File: src/rtl/spi_log_framer_pkg.sv
// Shared definitions for the SPI log framer: record/frame geometry, FSM
// state encoding and the frame builder.
// Optional build macro: SPI_LOG_VERBOSE_EN prefixes every frame with "READ".
package spi_log_framer_pkg;

  // One log record is {addr[23:0], len[7:0]}
  localparam int REC_W = 32;

`ifdef SPI_LOG_VERBOSE_EN
  localparam int FRAME_BYTES = 8;
  localparam int IDX_W       = 3;
  localparam logic [31:0] VERBOSE_HDR = 32'h5245_4144; // "READ"
`else
  localparam int FRAME_BYTES = 4;
  localparam int IDX_W       = 2;
`endif

  localparam int FRAME_W = FRAME_BYTES * 8;

  typedef enum logic [0:0] {
    ST_IDLE = 1'b0,
    ST_SEND = 1'b1
  } state_t;

  // Lay out a full frame, first byte on the wire in the top byte lane
  function automatic logic [FRAME_W-1:0] build_frame(input logic [REC_W-1:0] rec);
`ifdef SPI_LOG_VERBOSE_EN
    return {VERBOSE_HDR, rec};
`else
    return rec;
`endif
  endfunction

endpackage

File: src/rtl/log_fifo.sv
// Synchronous record FIFO. Pointers carry an extra wrap bit so full and
// empty are distinguished without a separate counter. A push while full is
// accepted only when a pop retires an entry on the same edge.
module log_fifo #(
  parameter int WIDTH = 32,
  parameter int DEPTH = 16
) (
  input  logic                   clk,
  input  logic                   reset,
  input  logic                   push,
  input  logic                   pop,
  input  logic [WIDTH-1:0]       din,
  output logic [WIDTH-1:0]       dout,
  output logic                   full,
  output logic                   empty,
  output logic [$clog2(DEPTH):0] level
);

  localparam int AW = $clog2(DEPTH);

  logic [AW:0]      wr_ptr_r;
  logic [AW:0]      rd_ptr_r;
  logic [WIDTH-1:0] mem_r [DEPTH];
  logic             rd_en_s;
  logic             wr_en_s;

  assign empty   = (wr_ptr_r == rd_ptr_r);
  assign full    = (wr_ptr_r[AW] != rd_ptr_r[AW]) &&
                   (wr_ptr_r[AW-1:0] == rd_ptr_r[AW-1:0]);
  assign level   = wr_ptr_r - rd_ptr_r;
  assign dout    = mem_r[rd_ptr_r[AW-1:0]];
  assign rd_en_s = pop && !empty;
  assign wr_en_s = push && (!full || rd_en_s);

  // Pointer update; contents are abandoned simply by clearing the pointers
  always_ff @(posedge clk or posedge reset) begin
    if (reset) begin
      wr_ptr_r <= '0;
      rd_ptr_r <= '0;
    end else begin
      if (wr_en_s) begin
        wr_ptr_r <= wr_ptr_r + {{AW{1'b0}}, 1'b1};
      end
      if (rd_en_s) begin
        rd_ptr_r <= rd_ptr_r + {{AW{1'b0}}, 1'b1};
      end
    end
  end

  // Storage write; no reset needed since empty/level come from the pointers
  always_ff @(posedge clk) begin
    if (wr_en_s) begin
      mem_r[wr_ptr_r[AW-1:0]] <= din;
    end
  end

endmodule

File: src/rtl/spi_log_framer.sv
// SPI log framer: queues read records and serialises each one as a fixed
// byte frame onto the serial transmit stream. User parser bytes are merged
// at lower priority, only between frames. Nothing is issued while
// tx_inhibit is high or the sink is not ready.
// Optional build macro: SPI_LOG_VERBOSE_EN (8-byte frames with "READ" prefix).
module spi_log_framer
  import spi_log_framer_pkg::*;
#(
  parameter int DEPTH  = 16,
  parameter int DROP_W = 8
) (
  input  logic                   clk,
  input  logic                   reset,
  input  logic                   log_strobe,
  input  logic [23:0]            log_addr,
  input  logic [7:0]             log_len,
  input  logic                   tx_inhibit,
  input  logic [7:0]             user_txd,
  input  logic                   user_txd_strobe,
  output logic                   user_txd_ready,
  input  logic                   uart_txd_ready,
  output logic [7:0]             uart_txd,
  output logic                   uart_txd_strobe,
  output logic [$clog2(DEPTH):0] fifo_level,
  output logic [DROP_W-1:0]      dropped
);

  localparam logic [IDX_W-1:0]  IDX_ONE  = IDX_W'(1);
  localparam logic [IDX_W-1:0]  IDX_LAST = IDX_W'(FRAME_BYTES - 1);
  localparam logic [DROP_W-1:0] DROP_MAX = {DROP_W{1'b1}};

  state_t             state_r, state_s;
  logic [FRAME_W-1:0] shift_r, shift_s;
  logic [IDX_W-1:0]   idx_r, idx_s;
  logic [7:0]         txd_r, txd_s;
  logic               strobe_r, strobe_s;
  logic [DROP_W-1:0]  dropped_r;

  logic               go_s;
  logic               pop_s;
  logic               user_ready_s;
  logic               drop_s;
  logic               fifo_full_s;
  logic               fifo_empty_s;
  logic [REC_W-1:0]   fifo_dout_s;
  logic [FRAME_W-1:0] frame_s;

  log_fifo #(
    .WIDTH (REC_W),
    .DEPTH (DEPTH)
  ) u_fifo (
    .clk   (clk),
    .reset (reset),
    .push  (log_strobe),
    .pop   (pop_s),
    .din   ({log_addr, log_len}),
    .dout  (fifo_dout_s),
    .full  (fifo_full_s),
    .empty (fifo_empty_s),
    .level (fifo_level)
  );

  assign go_s           = uart_txd_ready && !tx_inhibit;
  assign frame_s        = build_frame(fifo_dout_s);
  assign user_ready_s   = (state_r == ST_IDLE) && fifo_empty_s && go_s;
  // A record is lost only when the FIFO is full and nothing leaves this cycle
  assign drop_s         = log_strobe && fifo_full_s && !pop_s;

  assign user_txd_ready  = user_ready_s;
  assign uart_txd        = txd_r;
  assign uart_txd_strobe = strobe_r;
  assign dropped         = dropped_r;

  // Frame FSM next-state and byte selection; log frames win over user bytes
  always_comb begin
    state_s  = state_r;
    shift_s  = shift_r;
    idx_s    = idx_r;
    txd_s    = txd_r;
    strobe_s = 1'b0;
    pop_s    = 1'b0;
    case (state_r)
      ST_IDLE: begin
        if (go_s && !fifo_empty_s) begin
          pop_s    = 1'b1;
          txd_s    = frame_s[FRAME_W-1 -: 8];
          shift_s  = {frame_s[FRAME_W-9:0], 8'h00};
          idx_s    = IDX_ONE;
          strobe_s = 1'b1;
          state_s  = ST_SEND;
        end else if (user_txd_strobe && user_ready_s) begin
          txd_s    = user_txd;
          strobe_s = 1'b1;
        end else begin
          state_s  = ST_IDLE;
        end
      end
      ST_SEND: begin
        if (go_s) begin
          txd_s    = shift_r[FRAME_W-1 -: 8];
          shift_s  = {shift_r[FRAME_W-9:0], 8'h00};
          strobe_s = 1'b1;
          if (idx_r == IDX_LAST) begin
            idx_s   = '0;
            state_s = ST_IDLE;
          end else begin
            idx_s   = idx_r + IDX_ONE;
          end
        end else begin
          state_s  = ST_SEND;
        end
      end
      default: begin
        idx_s   = '0;
        state_s = ST_IDLE;
      end
    endcase
  end

  // Frame FSM and output registers
  always_ff @(posedge clk or posedge reset) begin
    if (reset) begin
      state_r  <= ST_IDLE;
      shift_r  <= '0;
      idx_r    <= '0;
      txd_r    <= 8'h00;
      strobe_r <= 1'b0;
    end else begin
      state_r  <= state_s;
      shift_r  <= shift_s;
      idx_r    <= idx_s;
      txd_r    <= txd_s;
      strobe_r <= strobe_s;
    end
  end

  // Saturating count of records lost to overflow
  always_ff @(posedge clk or posedge reset) begin
    if (reset) begin
      dropped_r <= '0;
    end else if (drop_s && (dropped_r != DROP_MAX)) begin
      dropped_r <= dropped_r + {{(DROP_W-1){1'b0}}, 1'b1};
    end
  end

endmodule

File: config.mk
export PLATFORM = ihp-sg13g2
export DESIGN_NAME = spi_log_framer
export DESIGN_NICKNAME = d
export VERILOG_FILES = /design/src/rtl/spi_log_framer_pkg.sv /design/src/rtl/log_fifo.sv /design/src/rtl/spi_log_framer.sv
export SDC_FILE = /design/constraint.sdc
export NUM_CORES = 1
export LEC_CHECK = 0
export BUFFER_PORTS_ARGS = -buffer_cell sg13g2_buf_1
export CORE_AREA = 24 24 321 324
export CTS_CLUSTER_DIAMETER = 80
export DETAILED_ROUTE_END_ITERATION = 8
export DIE_AREA = 0 0 345 348
export PLACE_DENSITY = 0.77
export REMOVE_ABC_BUFFERS = 1
export SLEW_MARGIN = 20
export SYNTH_ARGS = -nofsm -noshare
export SYNTH_HDL_FRONTEND = slang
export SYNTH_SLANG_ARGS = --single-unit
export TNS_END_PERCENT = 10
File: constraint.sdc
create_clock -name clk -period 1.5 [get_ports clk]
set_input_delay 0.075 -clock clk [delete_from_list [all_inputs] [get_ports clk]]
set_output_delay 0.075 -clock clk [all_outputs]
set_load 0.1 [all_outputs]
### After elaboration in Yosys (flattened, before gate mapping)

Memory sizes are Yosys's and may differ from the RTL's.
Index checks and enable logic that the tools add are counted.
Widths: inputs -> output; s select.

* RAM bits: 512
* logic and storage cells: 63
* bits in registers: 62
* output and inout bits: 23
* memories: 1

Memories
* u_fifo.mem_r: words 16, bits a word 32, rd ports 1, clocked after Yosys merged registers in 0, write ports 1, line log_fifo.sv:23 `logic [WIDTH-1:0] mem_r [DEPTH];`

* bitwise gates (word level): 1
* equal/unequal tests: 8
* add/subtract/negate cells: 5
* muxes and demuxes: 22
* reductions and logical operators: 18

Operators by type and width (number)
* $mux 32: 2
* $pmux 32 s2: 1
* $mux 8: 3
* $pmux 8 s2: 1
* $logic_and 1x1->1: 11
* $add 5x1->5 const B: 2
* $mux 1: 9
* $add 8x1->8 const B: 1
* $ne 8x8->1 const B: 1
* $mux 2: 3
* $eq 5x5->1: 1
* $sub 5x5->5: 1
* $eq 4x4->1: 1
* $logic_not 1->1: 4
* $ne 2x1->1 const B: 2
* $pmux 1 s2: 2
* $pmux 2 s2: 1
* $reduce_and 2->1: 2
* $ne 3x1->1 const B: 1
* $add 2x1->2 const B: 1
* $eq 2x2->1 const B: 1
* $logic_or 1x1->1: 1
* $ne 1x1->1: 1
* $not 1->1: 1

### Longest topological paths before layout

Gate-level depths: netlist (run 1).

* depth after elaboration: 10
* gate-level depth with buffers: 10

### Hierarchy

A second synthesis (run 1) with hierarchy kept.

* cells, all modules: 1778
* area, all modules: 49019.0 µm²

Modules (own cells, without submodules)
* log_fifo: sequential area each 25572.2 µm², area each 45051.6 µm², times used 1, cells an instance 1544
* spi_log_framer: sequential area each 2155.5 µm², area each 3967.4 µm², times used 1, cells an instance 234

### Worst setup path after synthesis (run 1)

OpenSTA, ideal clock, no wires.

* path kind: reg2out
* start: reg u_fifo.wr_ptr_r[1]
* end: out user_txd_ready
* data required time: 1.425 ns
* stages on the path, launching flop included: 6
* arrival: 1.596 ns
* setup slack: -0.171 ns
* cells stage by stage: dfrbpq_1 buf_16 xnor2_1 nand4_1 buf_4 nor3_1

* word-level cells in the longest chain between the ends: 3

RTL lines
* from (decl): line log_fifo.sv:21 `logic [AW:0] wr_ptr_r;`
* from (signal assigned): line log_fifo.sv:42 `wr_ptr_r <= wr_ptr_r + {{AW{1'b0}}, 1'b1};`
* $eq 5x5->1: line log_fifo.sv:27 `assign empty = (wr_ptr_r == rd_ptr_r);`
* $logic_and 1x1->1 (2 in a row): line spi_log_framer.sv:65 `assign user_ready_s = (state_r == ST_IDLE) && fifo_empty_s && go_s;`
* to (decl): line spi_log_framer.sv:20 `output logic user_txd_ready,`

Every way passes these cells.

### Final worst setup path (run 1)

* start: reg u_fifo.wr_ptr_r[0]
* end: mem u_fifo.mem_r[6][25]

* word-level cells in the longest chain between the ends: 10
* elaborated cells between the ends (all ways): 13
* classes of those cells: eq/ne: 2; mux: 4; reduce/logical: 7

RTL lines
* $eq 5x5->1: line log_fifo.sv:27
* $logic_not 1->1: line log_fifo.sv:32, spi_log_framer.sv:84
* $logic_and 1x1->1: line spi_log_framer.sv:84 `if (go_s && !fifo_empty_s) begin`
* $mux 1: line spi_log_framer.sv:84
* $mux 1: line spi_log_framer.sv:82 `case (state_r)`
* $logic_and 1x1->1: line log_fifo.sv:32 `assign rd_en_s = pop && !empty;`
* $logic_or 1x1->1: line log_fifo.sv:33 `assign wr_en_s = push && (!full || rd_en_s);`
* $logic_and 1x1->1: line log_fifo.sv:33
* $mux 1: line log_fifo.sv:52 `if (wr_en_s) begin`
* $mux 1 (not written as such): line log_fifo.sv:53 `mem_r[wr_ptr_r[AW-1:0]] <= din;`
* to (decl): line log_fifo.sv:23

Several ways; a longest one is shown, not always the timed one.

==> flow_metrics.py, run 1 <==
metrics = {
    "outcome": {
        "violations": "fanout limit, setup timing",
        "status": "finished, violations left",
    },
    "sta": {
        "drv_slew": 0,
        "fmax_mhz": 625.7,
        "fin_crit_sh_pct": 106.5,
        "setup_tns_ns": -2.095,
        "fin_ws_ns": -0.09814,
        "hold_viol_final": 0,
        "hold_slack_ns": 0.03958,
        "tightest_slew_ns": 0.4437,
        "rsz0062_at_grt": "true",
        "max-slew-margin-rel_pct": 82.30,
        "setup_viol": 52,
        "min_period_ns": 1.598,
        "drv_fanout": 1,
        "fin_skew_ns": 0.01015,
    },
    "global_routing": {
        "use_metal3_pct": 15.66,
        "grt_pass1_vias": 17378,
        "grtUsageTotal_pct": 9.685,
        "overflow": 0,
        "antenna_found_initial": 0,
        "grt_use_metal2_pct": 23.74,
        "use_metal4_pct": 0.08040,
        "busiest_layer": "Metal2",
        "grt_max_degree": 17,
        "grt_pass1_wl_um": 134900,
    },
    "floorplan": {
        "rows": 78,
        "die_x_um": 345,
        "pin_count": 69,
        "taps": 0,
        "initial_core_util_pct": 54.92,
        "die_area_mm2": 0.1201,
        "core_mm2": 0.08746,
        "die_h_um": 348,
    },
    "placement": {
        "dp_hpwl_um": 65570,
        "port_buffers": 68,
        "placed_cell_area_mm2": 0.05365,
        "dp.cells": 2435,
        "gp_congestion": 0.4795,
        "pre_cts_ws_ns": -0.1605,
    },
    "critical_path": {
        "cpMaxStageDelayCell": "nor2_1",
        "start_kind": "register",
        "worstSetupEndpointType": "register",
        "arrival_ns": 1.80,
        "crit_top_cell": "nor2_1",
        "critical_path_cell_count": 8,
        "path_cells": "buf_1 -> nand2b_1 -> nor2_1 -> o21ai_1 -> nor2_1 -> buf_8 -> buf_4 -> mux2_1",
        "required_ns": 1.70,
        "r2r_cells": 8,
        "critPathBufInv": 3,
        "worstPathMaxFanout": 6,
        "worst_path_largest_cell_delay_ns": 0.24,
        "cp_top_family": "simple AND/OR/NAND/NOR gates",
        "worstSetupPathType": "reg -> reg",
    },
    "clock_tree": {
        "cts_tree": "built",
        "cts_buffer_depth": 3,
        "cts_made_buffers": 88,
        "clock-root-buffer": "buf_16",
        "h-tree-depth": 4,
        "insertion_delay_ns": 0.33,
        "cts_sinks": 566,
        "cts.clk_slew.worst_paths_ns": 0.02,
    },
    "cells_and_area": {
        "drive_gt1_share_pct": 12.26,
        "final_cell_mix": "dfrbpq_1 (562), mux2_1 (547), tiehi (512)",
        "fill_cells": 3537,
        "regArea_mm2": 0.02773,
        "area_delta_synth_final_pct": 23.65,
        "final_cells": 2577,
        "diodes": 0,
        "final_common_cell": "dfrbpq_1",
        "multi_input_area_mm2": 0.01764,
        "stdcell_area_mm2": 0.05939,
        "fin_util_pct": 67.90,
        "fin_nets": 2615,
    },
    "pwr": {
        "vdd_drop_max_v": 0.01886,
        "p_total_mw": 65.85,
        "p_per_area_mw_per_mm2": 1109,
        "cellLeakagePower_nw": 2304,
    },
    "synth": {
        "ys.warnings.count": 1,
        "synth_flop_cell": "dfrbpq_1",
        "synth_xor_xnor_area_share_pct": 0.7556,
        "synthMuxAreaShare_pct": 30.26,
        "synth_area_mm2": 0.04803,
        "synth_comb_area_leader": "multiplexers",
        "seq_area_frac_synth_pct": 57.73,
        "synthCells": 1759,
        "ys_seq_elements": 566,
        "syn_area_per_cell_um2": 27.31,
        "synth.distinct_cells": 31,
        "synth_compound_area_share_pct": 3.213,
        "synth-simple-area-share_pct": 2.293,
    },
    "detailed_routing": {
        "first_pass_iters": 5,
        "wirelength_um": 90570,
        "metal3WireLength_um": 39900,
        "via_count": 15958,
        "vias_per_cell": 6.192,
        "wl_metal2_um": 48540,
        "route.detailed.drc": 0,
        "initialDrtViolationCount": 902,
        "ant_nets": 0,
        "routed-wl-metal4_um": 2110,
        "wl_per_cell_um": 35.15,
    },
    "min_path": {
        "hp-class": "in -> reg",
        "min_path_cells": 2,
    },
    "job": {
        "max_cap_viol_count": 0,
    },
}
==> where the power goes <==
part | internal [mW] | switching (mW)
Sequential | 30.3 | 2.65
Clock | 9.38 | 4.62
Combinational | 11.0 | 7.94
==> sequential cells by signal (all words and copies together) (netlist names) <==
register,cells
uart_txd,8
idx_r,2
state_r,1
u_fifo.rd_ptr_r,5
u_fifo.mem_r,512
u_fifo.wr_ptr_r,5
dropped,8
uart_txd_strobe,1
shift_r,24
==> area by class of cell <==
class	instances	share of cell area (%)
flip-flops and latches	566	46.70
multi-input cells	966	29.70
repair buffers	415	9.737
clock buffers	97	7.409
tie cells	512	6.257
inverters	20	0.1833
clock inverters	1	0.01222
==> cell families after synthesis <==
kind of cell    Yosys count
simple gates            125
compound gates          148
xor+xnor                 25
mux                     668
buf+inv                 226
other cells               1
flops                   566
==> worst register-to-register path, stage by stage, from the launching register on <==
cell and delay [ns]:
dfrbpq_1 0.18, buf_1 0.15, nand2b_1 0.20, nor2_1 0.09, o21ai_1 0.14, nor2_1 0.24
buf_8 0.16, buf_4 0.14, mux2_1 0.18
==> per-layer routing <==
| metal | share of wire, % | vias to the layer above |
|---|---|---|
| Metal1 | - | 8114 |
| Metal2 | 54 | 7539 |
| Metal3 | 44 | 301 |
| Metal4 | 2.3 | 4 |
| Metal5 | 0.028 | - |
==> Yosys cell counts (all sizes together) (12+ instances only) <==
| master | n | share of area [%] |
|---|---|---|
| mux2 | 547 | 21 |
| dfrbpq | 566 | 58 |
| o21ai | 46 | 0.87 |
| a22oi | 69 | 1.6 |
| mux4 | 121 | 9.6 |
| xnor2 | 21 | 0.63 |
| a21oi | 12 | 0.23 |
| buf | 206 | 5.5 |
| a21o | 20 | 0.53 |
| and2 | 18 | 0.34 |
| nor2 | 14 | 0.21 |
| nand2 | 42 | 0.63 |
| inv | 20 | 0.23 |
==> repair_timing <==
item                       4_1_cts  5_1_grt
setup buffers                    5       12
cloned                           0        0
setup endpoints to repair      288      482
hold buffers                    27        0
resized for setup               31       71
pin swaps                        7       13
hold endpoints to repair        55        0
==> worst paths after layout <==
kind	startpoint	end	slack [ns]
max	u_fifo.wr_ptr_r[0]	u_fifo.mem_r[6][25]	-0.1
min in group asynchronous	reset	u_fifo.wr_ptr_r[2]	0.22
max in group asynchronous	reset	dropped[2]	0.90
min reg2reg	shift_r[15]	shift_r[15]	0.29
min	log_len[3]	u_fifo.mem_r[2][3]	0.04
max reg2reg	u_fifo.wr_ptr_r[0]	u_fifo.mem_r[6][25]	-0.1
(Power assumes the default switching activity.)
==> inputs of run 2 (changes only) <==
--- a/config.mk
+++ b/config.mk
@@ -6,10 +6,10 @@
 export NUM_CORES = 1
 export LEC_CHECK = 0
 export BUFFER_PORTS_ARGS = -buffer_cell sg13g2_buf_1
-export CORE_AREA = 24 24 321 324
+export CORE_AREA = 22 22 319 322
 export CTS_CLUSTER_DIAMETER = 80
 export DETAILED_ROUTE_END_ITERATION = 8
-export DIE_AREA = 0 0 345 348
+export DIE_AREA = 0 0 341 344
 export PLACE_DENSITY = 0.77
 export REMOVE_ABC_BUFFERS = 1
 export SLEW_MARGIN = 20
==> run 2 against run 1 <==
Effect of this change:
- the flow still finishes with violations (fanout limit, setup timing)
- highest routed layer unchanged
- hold slack better by 0.0094 ns
- sequential cell count unchanged
- largest power group unchanged
- sequential power about the same
- setup slack better by 0.048 ns
- via count up 1.0%
==> flow_metrics.py, run 2 (synthesized netlist as in run 1, its figures left out) <==
metrics = {
    "global_routing": {
        "grt_max_degree": 17,
        "overflow": 0,
        "grt_pass1_vias": 17257,
        "grt_pass1_wl_um": 134000,
        "antenna_found_initial": 0,
        "grtUsageTotal_pct": 9.888,
    },
    "detailed_routing": {
        "vias_per_cell": 6.183,
        "ant_nets": 0,
        "via_count": 16118,
        "initialDrtViolationCount": 772,
        "wl_per_cell_um": 34.63,
        "route.detailed.drc": 0,
        "wirelength_um": 90280,
        "first_pass_iters": 4,
    },
    "critical_path": {
        "path_cells": "buf_1 -> inv_1 -> nor3_1 -> o21ai_1 -> buf_2 -> nor2_2 -> buf_8 -> buf_4 -> mux2_1",
        "worst_path_largest_cell_delay_ns": 0.19,
        "reg2reg_to": "u_fifo.mem_r[15][14]",
        "r2r_cells": 9,
        "start_kind": "register",
        "cp_top_family": "buffers and inverters",
        "worstSetupEndpointType": "register",
        "worstPathMaxFanout": 6,
        "required_ns": 1.70,
        "crit_path_start": "u_fifo.wr_ptr_r[0]",
        "cpMaxStageDelayCell": "dfrbpq_1",
        "regToRegStartpoint": "u_fifo.wr_ptr_r[0]",
        "arrival_ns": 1.75,
        "critPathBufInv": 5,
        "r2r_slack_ns": -0.05,
        "worstSetupPathType": "reg -> reg",
    },
    "job": {
        "max_cap_viol_count": 0,
    },
    "clock_tree": {
        "insertion_delay_ns": 0.33,
        "h-tree-depth": 4,
        "cts_made_buffers": 88,
        "clock-root-buffer": "buf_16",
        "cts_buffer_depth": 3,
        "cts_sinks": 566,
        "cts.clk_slew.worst_paths_ns": 0.02,
        "cts_tree": "built",
    },
    "cells_and_area": {
        "fin_nets": 2644,
        "fill_cells": 3552,
        "drive_gt1_share_pct": 12.01,
        "largest_reg_flops": 512,
        "final_cell_mix": "dfrbpq_1 (561), mux2_1 (547), tiehi (512)",
        "area_delta_synth_final_pct": 24.63,
        "diodes": 0,
        "final_cells": 2607,
        "final_common_cell": "dfrbpq_1",
    },
    "pwr": {
        "seq_power_share_pct": 50.0,
        "combinationalPowerShare_pct": 28.8,
        "switching_share_pct": 22.99,
        "vdd_drop_max_v": 0.01014,
        "p_total_mw": 65.81,
        "p_switching_mw": 15.13,
        "clkPwrFrac_pct": 21.2,
        "cellLeakagePower_nw": 2363,
        "p_per_area_mw_per_mm2": 1099,
        "internal_power_mw": 50.68,
    },
    "sta": {
        "tightest_slew_ns": 0.4897,
        "drv_fanout": 1,
        "drv_slew": 0,
        "setup_viol": 247,
        "max-slew-margin-rel_pct": 80.47,
        "fmax_mhz": 645.3,
        "hold_slack_ns": 0.04893,
        "rsz0062_at_grt": "true",
        "fin_crit_sh_pct": 103.3,
        "hold_viol_final": 0,
        "fin_ws_ns": -0.04974,
        "min_period_ns": 1.550,
        "fin_skew_ns": 0.01074,
        "setup_tns_ns": -4.352,
    },
    "placement": {
        "pre_cts_ws_ns": -0.1907,
        "port_buffers": 68,
        "gp_congestion": 0.5148,
        "dp.cells": 2441,
        "dp_hpwl_um": 64520,
    },
    "floorplan": {
        "core_mm2": 0.08858,
        "die_h_um": 344,
        "die_area_mm2": 0.1173,
        "pin_count": 69,
        "taps": 0,
        "die_x_um": 341,
        "initial_core_util_pct": 54.22,
        "rows": 79,
    },
    "min_path": {
        "hp-class": "in -> reg",
        "hp-start": "log_len[7]",
        "hold_end": "u_fifo.mem_r[10][7]",
        "min_path_cells": 2,
    },
    "outcome": {
        "status": "finished, violations left",
        "violations": "fanout limit, setup timing",
    },
}
run 2: cell types whose count changed in the layout (fill, tap and decap cells not counted), moves of 3 or more:
cell / change
buf_16: +9
dlygate4sd3_1: +6
buf_2: -3
buf_1: +24
buf_8: -9
run 2: worst max path at each step:
stage,to,cells past startpoint
2_1_floorplan,u_fifo.mem_r[4][0],5
3_3_place_gp,u_fifo.mem_r[1][31],9
3_5_place_dp,u_fifo.mem_r[1][31],9
4_1_cts,fifo_level[4],8
5_1_grt,u_fifo.mem_r[10][6],9
6_report,u_fifo.mem_r[15][14],9
run 2: metal layers:
layer	part of all wire [%]	wire length [µm]	vias up	track usage, %
Metal3	45	40470	294	16.11
Metal1	-	-	8183	-
Metal4	2.1	1891	7	0.09864
Metal5	0.053	48	-	0
Metal2	53	47870	7634	24.19
run 2: cell type report:
type,count,area [µm²],area share (%)
tie cells,512,3716,6.207
clock buffers,97,4400,7.350
multi-input cells,966,17640,29.46
clock inverters,2,10.89,0.01819
repair buffers,444,6252,10.44
inverters,20,108.9,0.1819
flip-flops and latches,566,27740,46.33
run 2: stage by stage:
step / utilization (%) / cell area, µm²
floorplan: - / 49100
global placement: 60.62 / 53700
detailed placement: 60.62 / 53700
CTS: 66.44 / 58850
global route: 67.58 / 59860
finish: 67.58 / 59860
run 2: power by group through the flow:
stage               sequential [mW]  combinational [mW]  clock (mW)
floorplan                      32.9                11.6           0
global placement               32.7                17.7           0
detailed placement             33.0                18.0           0
CTS                            32.9                18.4        14.0
global route                   33.4                20.0        14.5
finish                         32.9                18.9        13.9
run 2: repair_timing:
action,4_1_cts,5_1_grt
hold endpoints to repair,84,0
hold buffers,33,0
pin swaps,9,12
cloned,0,0
gates resized for setup,26,75
setup buffers,8,27
endpoints found under the setup margin,221,526
==> inputs of run 3 (changes only) <==
--- a/config.mk
+++ b/config.mk
@@ -11,6 +11,7 @@
 export DETAILED_ROUTE_END_ITERATION = 8
 export DIE_AREA = 0 0 341 344
 export PLACE_DENSITY = 0.77
+export RECOVER_POWER = 50
 export REMOVE_ABC_BUFFERS = 1
 export SLEW_MARGIN = 20
 export SYNTH_ARGS = -nofsm -noshare
==> run 3 against run 2 <==
Effect of this change:
- the flow still finishes with violations (fanout limit, setup timing)
- global-route usage stayed put
- hold slack barely moved
- power is essentially flat
- core utilization is essentially flat
- register-to-register slack lost 0.03 ns
- sequential cell count is the same
==> flow_metrics.py, run 3 (synthesized netlist as in run 1, its figures left out) <==
metrics = {
    "sta": {
        "setup_tns_ns": -7.071,
        "fin_ws_ns": -0.08170,
        "rsz0062_at_grt": "true",
        "min_period_ns": 1.582,
        "fmax_mhz": 632.2,
        "fin_crit_sh_pct": 105.4,
        "hold_viol_final": 0,
        "setup_viol": 293,
        "max-slew-margin-rel_pct": 80.90,
        "tightest_slew_ns": 0.4790,
        "drv_fanout": 1,
        "drv_slew": 0,
        "fin_skew_ns": 0.01096,
    },
    "clock_tree": {
        "cts_buffer_depth": 3,
        "cts_tree": "built",
        "cts.clk_slew.worst_paths_ns": 0.02,
        "clock-root-buffer": "buf_16",
        "h-tree-depth": 4,
        "cts_sinks": 566,
        "insertion_delay_ns": 0.33,
        "cts_made_buffers": 88,
    },
    "floorplan": {
        "pin_count": 69,
        "taps": 0,
        "die_area_mm2": 0.1173,
        "die_x_um": 341,
        "core_mm2": 0.08858,
        "initial_core_util_pct": 54.22,
        "die_h_um": 344,
        "rows": 79,
    },
    "placement": {
        "dp_hpwl_um": 64520,
        "gp_congestion": 0.5148,
        "placed_cell_area_mm2": 0.05370,
        "dp.cells": 2441,
        "port_buffers": 68,
    },
    "detailed_routing": {
        "wl_per_cell_um": 34.64,
        "wirelength_um": 90300,
        "route.detailed.drc": 0,
        "vias_per_cell": 6.189,
        "initialDrtViolationCount": 793,
        "via_count": 16134,
        "ant_nets": 0,
        "first_pass_iters": 5,
    },
    "outcome": {
        "status": "finished, violations left",
        "violations": "fanout limit, setup timing",
    },
    "min_path": {
        "hp-class": "in -> reg",
    },
    "critical_path": {
        "path_cells": "xor2_1 -> o21ai_1 -> buf_1 -> o21ai_1 -> or2_2 -> buf_2 -> buf_8 -> mux2_1",
        "arrival_ns": 1.79,
        "worst_path_largest_cell_delay_ns": 0.20,
        "required_ns": 1.71,
        "start_kind": "register",
        "worstSetupEndpointType": "register",
        "cpMaxStageDelayCell": "dfrbpq_2",
        "cp_top_family": "compound AO/OA/AOI/OAI gates",
        "worstPathMaxFanout": 8,
        "crit_top_cell": "o21ai_1",
        "critPathBufInv": 3,
        "worstSetupPathType": "reg -> reg",
    },
    "global_routing": {
        "grtUsageTotal_pct": 9.888,
        "grt_pass1_wl_um": 134000,
        "antenna_found_initial": 0,
        "grt_max_degree": 17,
        "overflow": 0,
        "grt_pass1_vias": 17257,
    },
    "cells_and_area": {
        "regArea_mm2": 0.02774,
        "fin_nets": 2644,
        "fill_cells": 3557,
        "stdcell_area_mm2": 0.05984,
        "drive_gt1_share_pct": 11.78,
        "multi_input_area_mm2": 0.01764,
        "final_cell_mix": "dfrbpq_1 (561), mux2_1 (547), tiehi (512)",
        "diodes": 0,
        "final_cells": 2607,
        "area_delta_synth_final_pct": 24.58,
        "fin_util_pct": 67.55,
        "largest_reg_flops": 512,
        "final_common_cell": "dfrbpq_1",
    },
    "job": {
        "max_cap_viol_count": 0,
    },
    "pwr": {
        "vdd_drop_max_v": 0.01008,
        "p_per_area_mw_per_mm2": 1099,
        "cellLeakagePower_nw": 2363,
        "p_total_mw": 65.75,
    },
}
-- run 3: cell count changes in the layout (fill, tap and decap cells not counted) --
cell and change:
buf_1 +6, buf_2 -5, buf_8 -1
-- run 3: timing repair --
| action | in CTS | in global routing |
|---|---|---|
| endpoints found under the hold margin | 84 | 0 |
| pin swaps | 9 | 12 |
| setup buffers | 8 | 27 |
| gates resized for setup | 26 | 75 |
| endpoints found under the setup margin | 221 | 526 |
| hold buffers | 33 | 0 |
-- run 3: path summary, 6_finish.rpt --
check / depth (start not counted) / endpoint / slack, ns / from
max in group asynchronous: 4 / dropped[6] / 0.75 / reset
worst min-delay path: 2 / u_fifo.mem_r[10][7] / 0.05 / log_len[7]
worst min register to register: 2 / uart_txd[4] / 0.29 / uart_txd[4]
min in group asynchronous: 3 / u_fifo.wr_ptr_r[2] / 0.30 / reset
worst max register to register: 8 / u_fifo.mem_r[2][0] / -0.08 / u_fifo.wr_ptr_r[4]
worst max-delay path: 8 / u_fifo.mem_r[2][0] / -0.08 / u_fifo.wr_ptr_r[4]
-- run 3: final cells by class --
type	instances	area share, %
sequential	566	46.35
multi-input combinational	966	29.48
timing repair buffer	444	10.41
clock buffer	97	7.353
tie	512	6.210
inverter	20	0.1819
clock inverter	2	0.01819
-- run 3: metal layers --
layer   vias to the layer above  routed length (µm)  track usage [%]
Metal1                     8180                   -                -
Metal2                     7650               48020            24.19
Metal3                      296               40450            16.11
Metal4                        8                1822          0.09864
Metal5                        -                  14                0
-- run 3: metrics by stage --
| stage | setup slack, ns | hold slack [ns] |
|---|---|---|
| 5_1_grt | -0.1742 | -0.0001550 |
| 4_1_cts | -0.06598 | 0.001250 |
| 3_3_place_gp | -0.1414 | 0.2740 |
| 6_report | -0.08170 | 0.04936 |
| 2_1_floorplan | -5.585 | 0.2042 |
| 3_5_place_dp | -0.1907 | 0.2775 |
-- run 3: power by group --
part / internal (mW) / switching (mW)
Combinational: 11.0 / 7.92
Clock: 9.38 / 4.56
Sequential: 30.3 / 2.63
